`config.mk`:
```
export PLATFORM = ihp-sg13g2
export DESIGN_NAME = reg_group_p
export DESIGN_NICKNAME = d
export VERILOG_FILES = /design/src/rtl/reg_group_p.sv
export SDC_FILE = /design/constraint.sdc
export NUM_CORES = 1
export LEC_CHECK = 0
export BUFFER_PORTS_ARGS = -buffer_cell sg13g2_buf_2
export CAP_MARGIN = 0
export CORE_MARGIN = 22
export CORE_UTILIZATION = 45
export CTS_CLUSTER_SIZE = 7
export DETAILED_ROUTE_END_ITERATION = 16
export GPL_TIMING_DRIVEN = 0
export HOLD_SLACK_MARGIN = 0.05
export PLACE_DENSITY = 0.64
export SYNTH_ARGS = -nofsm -noshare
export SYNTH_HDL_FRONTEND = slang
export SYNTH_SLANG_ARGS = --single-unit
```
`constraint.sdc`:
```
create_clock -name clk -period 0.8 [get_ports clk]
set_input_delay 0.08 -clock clk [delete_from_list [all_inputs] [get_ports clk]]
set_output_delay 0.08 -clock clk [all_outputs]
set_load 0.01 [all_outputs]
```
`src/rtl/reg_group_p.sv`:
```
// reg_group_p: register file, 2 async reads, 1 sync write, busy scoreboard.
// Ports: clk rst_n we sr dr i lock lock_addr / s d s_busy d_busy busy_vec.
// Optional REG_GROUP_BYPASS_EN: write-through forwarding onto s/d.
module reg_group_p #(
  parameter int DW = 8,
  parameter int NREG = 4,
  localparam int AW = $clog2(NREG)
) (
  input  logic          clk,
  input  logic          rst_n,
  input  logic          we,
  input  logic [AW-1:0] sr,
  input  logic [AW-1:0] dr,
  input  logic [DW-1:0] i,
  input  logic          lock,
  input  logic [AW-1:0] lock_addr,
  output logic [DW-1:0] s,
  output logic [DW-1:0] d,
  output logic          s_busy,
  output logic          d_busy,
  output logic [NREG-1:0] busy_vec
);

  logic [DW-1:0]   regs [NREG];
  logic [NREG-1:0] busy;
  logic            s_ok;
  logic            d_ok;

  assign s_ok = int'(sr) < NREG;
  assign d_ok = int'(dr) < NREG;
  assign busy_vec = busy;

  always_ff @(posedge clk or negedge rst_n) begin
    if (!rst_n) begin
      for (int k = 0; k < NREG; k++) begin
        regs[k] <= '0;
      end
    end else begin
      for (int k = 0; k < NREG; k++) begin
        if (we && dr == AW'(k)) begin
          regs[k] <= i;
        end
      end
    end
  end

  // Lock is applied after the write clear so a new owner
  // keeps the register busy over the retiring one.
  always_ff @(posedge clk or negedge rst_n) begin
    if (!rst_n) begin
      busy <= '0;
    end else begin
      for (int k = 0; k < NREG; k++) begin
        if (lock && lock_addr == AW'(k)) begin
          busy[k] <= 1'b1;
        end else if (we && dr == AW'(k)) begin
          busy[k] <= 1'b0;
        end
      end
    end
  end

  always_comb begin
    s      = '0;
    d      = '0;
    s_busy = 1'b0;
    d_busy = 1'b0;
    if (s_ok) begin
      s      = regs[sr];
      s_busy = busy[sr];
    end
    if (d_ok) begin
      d      = regs[dr];
      d_busy = busy[dr];
    end
`ifdef REG_GROUP_BYPASS_EN
    // Forwarding is held off in reset so outputs stay 0.
    if (rst_n && we && d_ok) begin
      d      = i;
      d_busy = lock && (lock_addr == dr);
      if (sr == dr) begin
        s      = i;
        s_busy = lock && (lock_addr == sr);
      end
    end
`endif
  end

endmodule

```
==> run summary, run 1 <==
End point of the worst hold path: regs[12]. The tools report the yosys synthesis warning count as 1. The startpoint identified for the worst hold timing path is i[4].

The number of nets in the synthesized netlist is 130. The worst setup path is captured at an output port. The global-route wire length before repair is 9900 um. The commonest cells after synthesis are dfrbpq_1, mux2_1, mux4_1.

For the worst flop-to-flop path, the logic depth is 3. The combinational family with the most area after synthesis is multiplexers. The run gives 0.00868 V as the maximum resistive drop on vdd. The number of tap cells added at floorplan came out at 0.

The fraction of the mapped netlist area in compound gates is 0.875%. The startpoint type of the worst setup path was a register. The synthesized netlist devotes 2.85% of its cell area to simple gates. In this run the register-to-register setup slack is 0.28 ns. For the total setup violations reported at the end of the flow, the log shows 0.

TritonCTS built the clock tree. The signed area change from the synthesized netlist to the final layout was 23.8%; the count of max-cap constraint violations was 0. The run finished with clean final reports.

The initial antenna violation count came out at 0. The worst setup path is of the register to output port kind. Dividing total power by cell area gives a power density of 1150 nW/um^2. The run gives 7110 um^2 as the area inside the core boundary. The mapped netlist covers 3310 um^2. After the last flow step, the layout net total stands at 205. The startpoint identified for the worst register-to-register timing path is busy_vec[0]. Data on the critical path arrives at its endpoint at 0.71 ns. In the routed design, unresolved DRC markers number 0. The routed layout has 1,166 vias. The sequential share of the synthesized area is 53.2%, and the clock slew seen by the registers of the worst setup and hold paths is 0.04 ns. At the worst endpoint, the required time is 0.72 ns. The cell row count is 22. The tightest min-delay check is of the input port to register type.

Global routing consumed, over all layers together, 5.49% of the routing resources. Summing all placed instances gives a cell area of 3750 um^2. The number of input and output port buffers inserted works out to 37.

The total clock buffers created by CTS was 9; the filler-free cell count of the finished design was 189. The run gives 6640 um as the sum of routed wire length over all layers. Based on the critical path, the design can be clocked at up to 1270 MHz.

The Metal4 routed wirelength is 61 um. By area the synthesized netlist is led by dfrbpq_1, mux4_1, mux2_1, buf_16, buf_4. In this run the worst path has a maximum fanout of 3. Registers are responsible for 63.5% of the overall power.

The minimum clock period came out at 0.785 ns. The sequential cells in the finished layout cover a total of 1800 um^2. Synthesis produced 112 cells. Final max-slew violation count: 0.

The violation count after the first detailed-route iteration was 66; the clock skew after layout was 0 ns. In this run the remaining antenna-violating nets after routing total 0. Entering global routing, the biggest net connects 9 pins. For the pin with the worst max-slew slack, the measured transition is 0.264 ns. The static leakage came out at 220 nW. Setup repair after global routing could not meet its margin everywhere. The proportion of netlist area held by the largest area contributor was 53.2%; the number of H-tree levels was 3. Leading register cell type out of synthesis: dfrbpq_1. The synthesized netlist devotes 0% of its cell area to XOR and XNOR gates.

Of the available clock period, the critical path in the final layout requires 98.2%. The wire-length estimate of the detail-placed layout is 4810 um. The run gives 17 as the number of distinct library cells after synthesis. The die covers 16,800 um^2. The first detailed-routing pass ran for 4 iterations. From left edge to right edge, the die measures 130 um. The most repeated cell in the gate-level netlist after synthesis is dfrbpq_1.

The capture point of the worst reg-to-reg path is busy_vec[0]. Routability-driven placement finished with a final weighted congestion of 0.535. Wire segments on Metal3 add up to 2850 um in the final route. The logs give 0 for the global route total overflow and 360 for the final-layout fill cell count.

The post-route netlist has 41.8% of its cells at a drive strength greater than 1. The clock root buffer master is buf_4. The repair_antennas step left the layout with diodes totalling 0.

Once layout is done, the placed cells without fillers occupy 4100 um^2. Summed over all instances, the cell type with the most area after synthesis is dfrbpq_1. Dividing the detail-routed wire length by the instance count gives 35.1 um.

The total routed wire length on the Metal2 layer is 3730 um. The run gives 0 as the number of max-fanout violations in the final report. For the number of global-route vias before repair, the log shows 1,360. Of the total power, the share spent switching nets is 19.1%. The logs give 2 for the maximum buffer depth of the clock tree and 0 for the number of hold violations in the final report.

Each instance of the synthesized netlist takes up on average 29.6 um^2. Multiplexer cells account for 38.2% of the synthesized area. Measured along the y axis, the die boundary spans 130 um. The analysis attributes to net switching a power of 0.000905 W. Clock latency on the worst-skew pair, taken at its later pin, is 0.22 ns.

The multi-input combinational cells in the finished layout cover a total of 1390 um^2. The detailed-route vias per instance was 6.17. Measured against its own limit, the worst slew margin works out to 89.5%. Along the worst hold path, the cell count comes to 2.

After detailed placement, the design holds a cell count of 163. The tree built by TritonCTS fans out to 36 sinks. Combinational logic is responsible for 18.6% of the overall power. Cell-internal power: 0.00383 W. For this design the top-level I/O count stands at 40. The initial standard-cell utilization of the core was 46.6%; the register bit total from synthesis was 36.

Of the total power, the clock network draws 18.0%.
[power by group through the flow]
| stage | Combinational, W | Clock (W) | Sequential (W) |
|---|---|---|---|
| 3_3_place_gp | 0.000797 | 0 | 0.00298 |
| 3_5_place_dp | 0.000826 | 0 | 0.00299 |
| 6_report | 0.000880 | 0.000851 | 0.00301 |
| 5_1_grt | 0.000950 | 0.000940 | 0.00303 |
| 2_1_floorplan | 0.000498 | 0 | 0.00295 |
| 4_1_cts | 0.000852 | 0.000863 | 0.00298 |
[repair_timing]
item / CTS / global route
hold endpoints to repair: 3 / 0
endpoints found under the setup margin: 27 / 39
gates resized for setup: 16 / 15
pin swaps: 0 / 0
hold buffers: 3 / 0
setup buffers: 1 / 9
[state kept, by name, summed over array words and instances (netlist names)]
register	flops
regs	32
busy_vec	4
[how the worst max path moves through the flow]
stage                  from        to  cells after the start
floorplan             dr[1]  regs[10]                      4
global placement      dr[0]  regs[28]                      4
detailed placement    dr[0]   regs[0]                      7
CTS                 regs[8]      d[0]                      2
global route        regs[7]      s[7]                      2
finish              regs[8]      d[0]                      2
[routing by layer]
| layer | vias to the layer above | GRT usage [%] | part of all wire [%] |
|---|---|---|---|
| Metal2 | 528 | 13.9 | 56 |
| Metal3 | 8 | 8.72 | 43 |
| Metal5 | - | 0 | 0 |
| Metal1 | 630 | - | - |
| Metal4 | 0 | 0 | 0.92 |
[area by class of cell]
cell class                 count  share of cell area (%)
clock buffer                   9                    3.18
buffer                         8                    3.23
inverter                       5                   0.663
sequential                    36                    43.8
timing repair buffer          64                    14.7
clock inverter                 4                   0.531
multi-input combinational     63                    33.9
[worst max-delay path: stages (launching register included)]
cell	delay [ns]
dfrbpq_2	0.20
mux4_1	0.20
buf_2	0.09
[metrics by stage]
step	worst slack [ns]	hold WS (ns)	util [%]	setup TNS, ns	power, W
6_report	0.0147	0.0722	57.7	0	0.00474
3_3_place_gp	-0.00333	0.261	51.4	-0.0151	0.00378
4_1_cts	-0.0000325	0.0631	56.4	-0.0000325	0.00470
5_1_grt	-0.0322	0.0564	57.7	-0.262	0.00492
2_1_floorplan	0.171	0.177	-	0	0.00345
3_5_place_dp	-0.584	0.258	52.8	-15.14	0.00382
[layout by cell type, fill, tap and decap left out, types with 2 or more instances in the layout]
cell type and n:
nand3b_1 2, buf_8 2, buf_2 43, nand3_1 2
dlygate4sd3_1 3, mux4_1 18, inv_1 9, o21ai_1 2
nand2_1 2, buf_1 18, buf_4 14, nor3_1 2
dfrbpq_1 17, mux2_1 32, dfrbpq_2 19
[cell families (layout without fill, tap and decap cells)]
logic type,after synthesis,in the layout
buffers and inverters,13,90
flip-flops,36,36
AND/OR/NAND/NOR,10,10
AO/OA/AOI/OAI,3,3
multiplexers,50,50
Note: power is estimated with default switching activity, not from simulation.
==> run 2, diff against run 1 <==
--- a/config.mk
+++ b/config.mk
@@ -5,7 +5,8 @@
 export SDC_FILE = /design/constraint.sdc
 export NUM_CORES = 1
 export LEC_CHECK = 0
-export BUFFER_PORTS_ARGS = -buffer_cell sg13g2_buf_2
+export ABC_AREA = 1
+export BUFFER_PORTS_ARGS = -buffer_cell sg13g2_buf_1
 export CAP_MARGIN = 0
 export CORE_MARGIN = 22
 export CORE_UTILIZATION = 45
@@ -13,7 +14,7 @@
 export DETAILED_ROUTE_END_ITERATION = 16
 export GPL_TIMING_DRIVEN = 0
 export HOLD_SLACK_MARGIN = 0.05
-export PLACE_DENSITY = 0.64
+export PLACE_DENSITY = 0.62
 export SYNTH_ARGS = -nofsm -noshare
 export SYNTH_HDL_FRONTEND = slang
 export SYNTH_SLANG_ARGS = --single-unit
==> run 2 against run 1 <==
Effect of this change: the flow now finishes with violations (negative setup slack); critical endpoint is now d[7]; cell count is 130% higher; critical path type unchanged; critical path depth up 3; total power increased by 4.6%.
==> run summary, run 2 <==
The area of the die was 19,400 um^2 (+15%). The post-layout worst setup margin was -0.0432 ns (-0.0579 ns). For the synthesized net count, the log shows 352 (+170%). In the synthesized netlist, the cells that appear most often are nand2_1, nor2_1, dfrbpq_1. The total clock buffers created by CTS is 9 (unchanged), and the maximum resistive drop on vdd is 0.0165 V (+90%). The leading register cell type out of synthesis was dfrbpq_1. The final routed wire length divided by cell count came out at 25.7 um (-27%). In this run the worst setup path begins at regs[31]. The number of stages on the worst hold path came out at 3 (+1). The flow ran to the end, but the final reports show violations. The global route total overflow is 0 (unchanged), and the final routed DRC violation total is 0 (unchanged). The area inside the core boundary is 8980 um^2 (+26%), and the number of distinct library cells after synthesis is 16 (-1). The pin count of the biggest net entering global routing came out at 9 (unchanged).

The final-layout fill cell count came out at 511 (+42%). The run gives 0 (unchanged) as the final antenna diode count. The area growth from synthesis to layout is 34.6%.

The capturing element type of the critical path was an output port. The detailed-route vias per instance was 5.47 (-11%). Reg-to-reg startpoint: regs[26].

In the layout the commonest cells are nand2_1, nor2_2, buf_1. For the number of global-route vias before repair, the log shows 2,228 (+64%). The source-to-sink clock delay at the later pin of the worst-skew pair is 0.23 ns (about the same), and the register bit total from synthesis is 36 (unchanged). Vertical die dimension: 139 um (+7.3%). The global-route wire length before repair was 15,400 um (+55%). The fraction of the cycle the final worst path needs came out at 105% (+7.2 points). The total setup violations reported at the end of the flow is 5 (+5).

The number of input and output port buffers inserted was 35 (-5.4%). The yosys synthesis warning count was 1 (unchanged). The tools report the cell area after synthesis as 4080 um^2 (+23%). Uppermost layer routed: Metal4. The checks that failed: negative setup slack.

The maximum buffer depth of the clock tree was 2 (unchanged); the required time at the worst-slack endpoint was 0.72 ns (about the same). The Metal4 routed wirelength was 364 um (+500%). The run gives 0 (unchanged) as the number of tap cells added at floorplan.

Setup repair after global routing could not meet its margin everywhere. The maximum fanout count along the critical path was 2 (-1); the violation count after the first detailed-route iteration was 156 (+140%). For the number of nets in the layout, the log shows 442 (+120%). The tools report the clock skew after layout as 0 ns (unchanged).

The routed length on Metal3 came out at 4730 um (+66%). The worst hold path belongs to the class input port to register. The tools report the routability congestion estimate as 0.502 (-6.2%).

The logs give 334 (+200%) for the instance count of the mapped netlist and 0.00495 W (+4.6%) for the total power. For the cell row count, the log shows 25 (+14%). The number of flip-flops in the largest register was 32 (unchanged). TritonCTS sink count: 36 (unchanged). For the static leakage, the log shows 252 nW (+15%).

The initial standard-cell utilization of the core is 45.4% (-1.2 points). Leaving out fill and tap cells, the most frequent cell in the layout is nand2_1. The proportion of netlist area held by the largest area contributor was 43.2% (-10 points). The data arrival time of the worst path is 0.76 ns (+0.05 ns). The logs give 40 (unchanged) for the count of boundary I/O pins and 4 (unchanged) for the detailed-routing iteration count for the pre-antenna-repair pass. The most repeated cell in the gate-level netlist after synthesis is nand2_1. Share of cells above drive strength 1: 43.2% (+1.4 points). By startpoint and endpoint, the worst setup path is classified as register to output port. The startpoint type of the worst setup path is a register.

The tools report the overall routing resource usage as 7.47% (+2.0 points). Count of max-cap constraint violations: 0 (unchanged). Per-instance average area after synthesis: 12.2 um^2 (-59%). The setup slack of the most critical reg-to-reg path is 0.24 ns (-0.04 ns).

The end-of-flow core utilization was 61.2% (+3.4 points); the sum of routed wire length over all layers was 10,900 um (+65%). Ranked by flip-flop count, first place goes to regs. The run gives 43.2% (-10 points) as the sequential share of the synthesized area.

The number of max-fanout violations in the final report is 0 (unchanged). Total via count in the routed design: 2,331 (+100%). Clock root buffer master: buf_4.

The horizontal die dimension is 139 um (+7.3%), and the worst-case setup slack after placement is -0.329 ns (+0.255 ns). Clock slew seen by the registers of the worst setup and hold paths: 0.04 ns (about the same). The synthesized design spends more area on one cell type than any other, namely dfrbpq_1. The tools report the worst relative slew slack as 89.4% (about the same). The remaining antenna violation count was 0 (unchanged). TritonCTS built the clock tree.

In this run the most critical hold path is launched from i[2]. The transition time at the pin with the least slew margin came out at 0.266 ns (+0.00157 ns). The total routed wire length on the Metal2 layer was 5830 um (+56%). After synthesis, the cell types taking the most area are dfrbpq_1, nand2_1, nor2_1, nor2b_1, nand3_1. The number of hold violations in the final report is 0 (unchanged), and the final max-slew violation count is 0 (unchanged). Path depth of the worst reg2reg path: 4 (+1). The estimated wirelength of the detail-placed design is 7520 um (+56%), and the minimum clock period is 0.843 ns (+0.0579 ns). Number of H-tree levels: 3 (unchanged). The achievable frequency is 1190 MHz (-6.9%), and the initial antenna violation count is 0 (unchanged). Power density over the cells: 902 nW/um^2 (-22%).
run 2: changes by cell type after synthesis, moves of 3 or more:
cell	before	now
nor2b_1	1	19
nand3_1	2	15
mux2_1	32	0
nor3_1	2	9
inv_2	0	4
nand2_2	0	4
inv_1	5	21
nand2_1	2	139
nor2_1	0	71
buf_8	1	4
mux4_1	18	0
run 2: final cells by class:
type | instances | area, um^2 | share of cell area [%]
Clock inverter | 4 | 21.8 | 0.396
Multi-Input combinational cell | 260 | 2310 | 42.1
Clock buffer | 9 | 131 | 2.38
Sequential cell | 36 | 1810 | 32.9
Buffer | 13 | 229 | 4.16
Inverter | 25 | 192 | 3.50
Timing Repair Buffer | 79 | 802 | 14.6
run 2: worst paths after layout:
kind / end
worst max-delay path: d[7]
worst max register to register: regs[26]
worst min register to register: busy_vec[0]
max in group asynchronous: regs[12]
worst min-delay path: regs[18]
min in group asynchronous: regs[28]
run 2: worst max-delay path, stage by stage (launching register included):
cell and delay (ns):
dfrbpq_1 0.19, inv_2 0.04, nor3_2 0.12, nor2_2 0.06, nand2_2 0.04, buf_2 0.08
run 2: cells by family (layout without fill, tap and decap cells):
group	count (synthesis)	count (layout)	synth area share, %
AOI/OAI and AO/OA	1	1	0.222
buffers and inverters	38	130	8.00
DFF	36	36	43.2
and+or+nand+nor	259	259	48.6
run 2: where the power goes:
group | internal, W | switching, W
sequential | 0.00282 | 0.000130
clock | 0.000427 | 0.000457
combinational | 0.000541 | 0.000581
run 2: repair_timing:
item / 4_1_cts / 5_1_grt
setup endpoints to repair: 34 / 27
hold endpoints to repair: 4 / 0
hold buffers: 3 / 0
setup buffers: 11 / 7
gates resized for setup: 93 / 88
pin swaps: 13 / 22
run 2: stage by stage:
step	hold slack, ns	setup TNS [ns]	cell area [um^2]	cells
CTS	0.0537	-0.0538	5130	419
global route	0.0504	-0.782	5490	426
finish	0.0597	-0.0956	5490	426
detailed placement	0.280	-15.59	4500	392
floorplan	0.177	0	4080	334
global placement	0.276	-17.24	4330	369
run 2: metal layers:
layer,global-route usage (%),vias to the layer above
Metal5,0,-
Metal4,0,0
Metal3,11.7,57
Metal2,19.1,1060
Metal1,-,1214
==> run 3, diff against run 2 <==
--- a/config.mk
+++ b/config.mk
@@ -8,6 +8,7 @@
 export ABC_AREA = 1
 export BUFFER_PORTS_ARGS = -buffer_cell sg13g2_buf_1
 export CAP_MARGIN = 0
+export CORE_ASPECT_RATIO = 1.1
 export CORE_MARGIN = 22
 export CORE_UTILIZATION = 45
 export CTS_CLUSTER_SIZE = 7
==> run 3 against run 2 <==
Effect of this change: the flow still finishes with violations (negative setup slack); combinational power up 4%; worst hold slack lost 0.00075 ns; critical path depth fell by 1.
==> run summary, run 3 (same netlist as run 2, synthesis figures left out) <==
The area of the die was 19,400 um^2 (about the same). STA classifies the critical path startpoint as a register. The path with the worst hold slack has its endpoint at regs[23].

The tools report the global-route track usage on Metal3 as 11.9% (+0.19 points). Minimum clock period: 0.817 ns (-0.0263 ns). The share of cells above drive strength 1 works out to 43.9% (+0.70 points).

CTS placed an instance of buf_4 at the clock tree root. The number of stages on the worst hold path came out at 3 (unchanged). The run gives 7310 um (-2.8%) as the estimated wirelength of the detail-placed design. The checks that failed: negative setup slack. The overall routing resource usage is 7.80% (+0.32 points), and the routing usage on Metal2 is 20.5% (+1.3 points). The cell area after placement was 4490 um^2 (-0.16%). The number of nets in the layout is 458 (+3.6%). For the final max-slew violation count, the log shows 0 (unchanged). In the layout the commonest cells are nand2_1, buf_1, nor2_2. The combinational power share was 23.4% (+0.7 points); the total via count in the routed design was 2,399 (+2.9%). The setup slack of the most critical reg-to-reg path is 0.08 ns (-0.16 ns). The signal on the critical path passes through nor2b_1 > nor2_1 > nand2_1 > buf_2.

The logs give 0 (unchanged) for the final routed DRC violation total and 36 (unchanged) for the TritonCTS sink count. Hold path startpoint: i[7]. The maximum fanout count along the critical path was 3 (+1). The tools report the data arrival time of the worst path as 0.74 ns (-0.02 ns). The maximum buffer depth of the clock tree came out at 2 (unchanged). For the number of tap cells added at floorplan, the log shows 0 (unchanged). Achievable frequency: 1220 MHz (+3.2%).

The number of hold violations in the final report came out at 0 (unchanged). The number of flip-flops in the largest register is 32 (unchanged). The run gives 0.72 ns (about the same) as the required time at the worst-slack endpoint. In this run the worst hold path is classified as input port to register. The count of max-cap constraint violations came out at 0 (unchanged). The number of H-tree levels is 3 (unchanged), and the end-of-flow core utilization is 63.7% (+2.5 points). The violation count after the first detailed-route iteration is 182 (+17%). TritonCTS built the clock tree. Part of the total power dissipated in the clock network: 17.6% (-0.3 points).

The library cell used most frequently in the layout, excluding fill and tap cells, is nand2_1. The vertical die dimension works out to 144 um (+3.3%). For the worst relative slew slack, the log shows 87.9% (-1.5 points).

The number of input and output port buffers inserted was 35 (unchanged); the routability congestion estimate was 0.492 (-2.0%). The cell row count was 26 (+4.0%); the total power was 0.00500 W (+0.99%). The run finished, with violations left. Metal4 usage in global routing: 0% (unchanged). Ranked by flip-flop count, first place goes to regs. The post-layout worst setup margin came out at -0.0169 ns (+0.0263 ns).

The tools report the area occupied by registers as 1810 um^2 (+0.20%). The endpoint identified for the worst register-to-register timing path is regs[14]. The number of max-fanout violations in the final report is 0 (unchanged). The horizontal die dimension works out to 135 um (-3.2%). The logs give 40 (unchanged) for the count of boundary I/O pins and 46.0% (+0.58 points) for the initial standard-cell utilization of the core. Setup repair after global routing could not meet its margin everywhere. In this run the most used layer during global routing was Metal2. The tools report the clock skew after layout as 0 ns (unchanged).

STA classifies the critical path endpoint as an output port. The static leakage is 235 nW (-6.9%), and the signed area change from the synthesized netlist to the final layout is 38.4%. The total clock buffers created by CTS is 9 (unchanged). The power spent charging and discharging nets came out at 0.00118 W (+1.1%). The largest individual stage delay along the critical path comes from the cell dfrbpq_2. The fraction of the cycle the final worst path needs is 102% (-3.3 points). Category of the most critical setup path: register to output port.

The cell-internal power is 0.00382 W (+0.96%), and the maximum single-stage delay on the critical path is 0.20 ns (about the same). The final antenna diode count came out at 0 (unchanged). Sum of routed wire length over all layers: 10,900 um (-0.65%). The run gives 0.23 ns (about the same) as the source-to-sink clock delay at the later pin of the worst-skew pair. The clock slew seen by the registers of the worst setup and hold paths was 0.04 ns (about the same).

In this run the critical register-to-register path is launched from regs[14]. The logs give -0.0263 ns (+0.0693 ns) for the setup TNS and 8870 um^2 (-1.3%) for the area inside the core boundary. Path depth of the worst reg2reg path: 7 (+3). In this design, the largest share of critical-path delay is due to simple AND/OR/NAND/NOR gates. The post-route standard cell area excluding fillers is 5650 um^2 (+2.8%), and the number of buffers and inverters on the critical path is 1 (-1). The tools report the worst hold margin as 0.0590 ns (-0.000747 ns).

The detailed-routing iteration count for the pre-antenna-repair pass is 4 (unchanged), and the pin count of the biggest net entering global routing is 9 (unchanged). The final routed wire length divided by cell count is 24.6 um (-4.2%), and the initial antenna violation count is 0 (unchanged). The power density over the cells is 886 nW/um^2 (-1.8%).

The proportion of total power due to net switching was 23.6% (about the same). The global-route wire length before repair was 15,800 um (+2.4%). Area occupied by multi-input gates: 2320 um^2 (+0.47%). The detailed-route vias per instance was 5.43 (-0.81%); the remaining antenna violation count was 0 (unchanged). Maximum resistive drop on vdd: 0.00721 V (-56%). For the total setup violations reported at the end of the flow, the log shows 4 (-1). The logs give 0 (unchanged) for the global route total overflow and 59.0% (-0.5 points) for the sequential power share. The tools report the final-layout fill cell count as 504 (-1.4%).

The number of global-route vias before repair was 2,269 (+1.8%); the transition time at the pin with the least slew margin was 0.304 ns (+0.0378 ns).
run 3: cell types whose count changed in the layout (fill, tap and decap cells not counted), moves of 2 or more:
cell and delta:
dfrbpq_2 +2, nor2b_1 +4, nand2_2 +6, buf_2 +3, nor2b_2 -4, dlygate4sd3_1 +3
dfrbpq_1 -2, inv_1 -2, nor2_2 +3, nand2_1 -6, nor2_1 -3, buf_1 +11
run 3: area by class of cell:
| class | count | share of cell area, % |
|---|---|---|
| timing repair buffer | 95 | 16.7 |
| clock buffer | 9 | 2.31 |
| sequential | 36 | 32.1 |
| buffer | 13 | 3.89 |
| clock inverter | 4 | 0.386 |
| multi-input combinational | 260 | 41.1 |
| inverter | 25 | 3.53 |
run 3: metrics by stage:
step	instances	setup slack, ns
after floorplan	334	0.193
after global placement	369	-0.464
after detailed placement	391	-0.392
after CTS	429	-0.0121
after global routing	442	-0.0638
final	442	-0.0169
run 3: power by group through the flow:
stage,registers [W],logic (W),clock network [W]
2_1_floorplan,0.00288,0.000514,0
3_3_place_gp,0.00290,0.000767,0
3_5_place_dp,0.00290,0.000811,0
4_1_cts,0.00290,0.00102,0.000887
5_1_grt,0.00297,0.00129,0.000959
6_report,0.00295,0.00117,0.000879
run 3: worst max-delay path by stage:
stage	from	endpoint	slack, ns	depth (start not counted)
after global placement	rst_n	regs[3]	-0.46	1
after global routing	regs[29]	d[5]	-0.06	5
final	regs[16]	d[0]	-0.02	4
after detailed placement	rst_n	regs[12]	-0.39	4
after floorplan	dr[0]	busy_vec[0]	0.19	5
after CTS	busy_vec[1]	d_busy	-0.01	4
run 3: timing repair:
item	in CTS	in global routing
pin swaps	16	39
hold endpoints to repair	8	0
hold buffers	6	0
endpoints found under the setup margin	41	35
setup buffers	19	14
gates resized for setup	98	94
run 3: worst reg2reg max path, delay by kind of cell (launching register included):
kind	cells	stage delay, ns
buffers and inverters	5	0.31
DFF	1	0.20
and+or+nand+nor	2	0.09
run 3: metal layers:
metal | wire length [um] | vias to the layer above
Metal2 | 5520 | 1072
Metal5 | 0 | -
Metal3 | 4630 | 75
Metal4 | 709 | 0
Metal1 | - | 1252
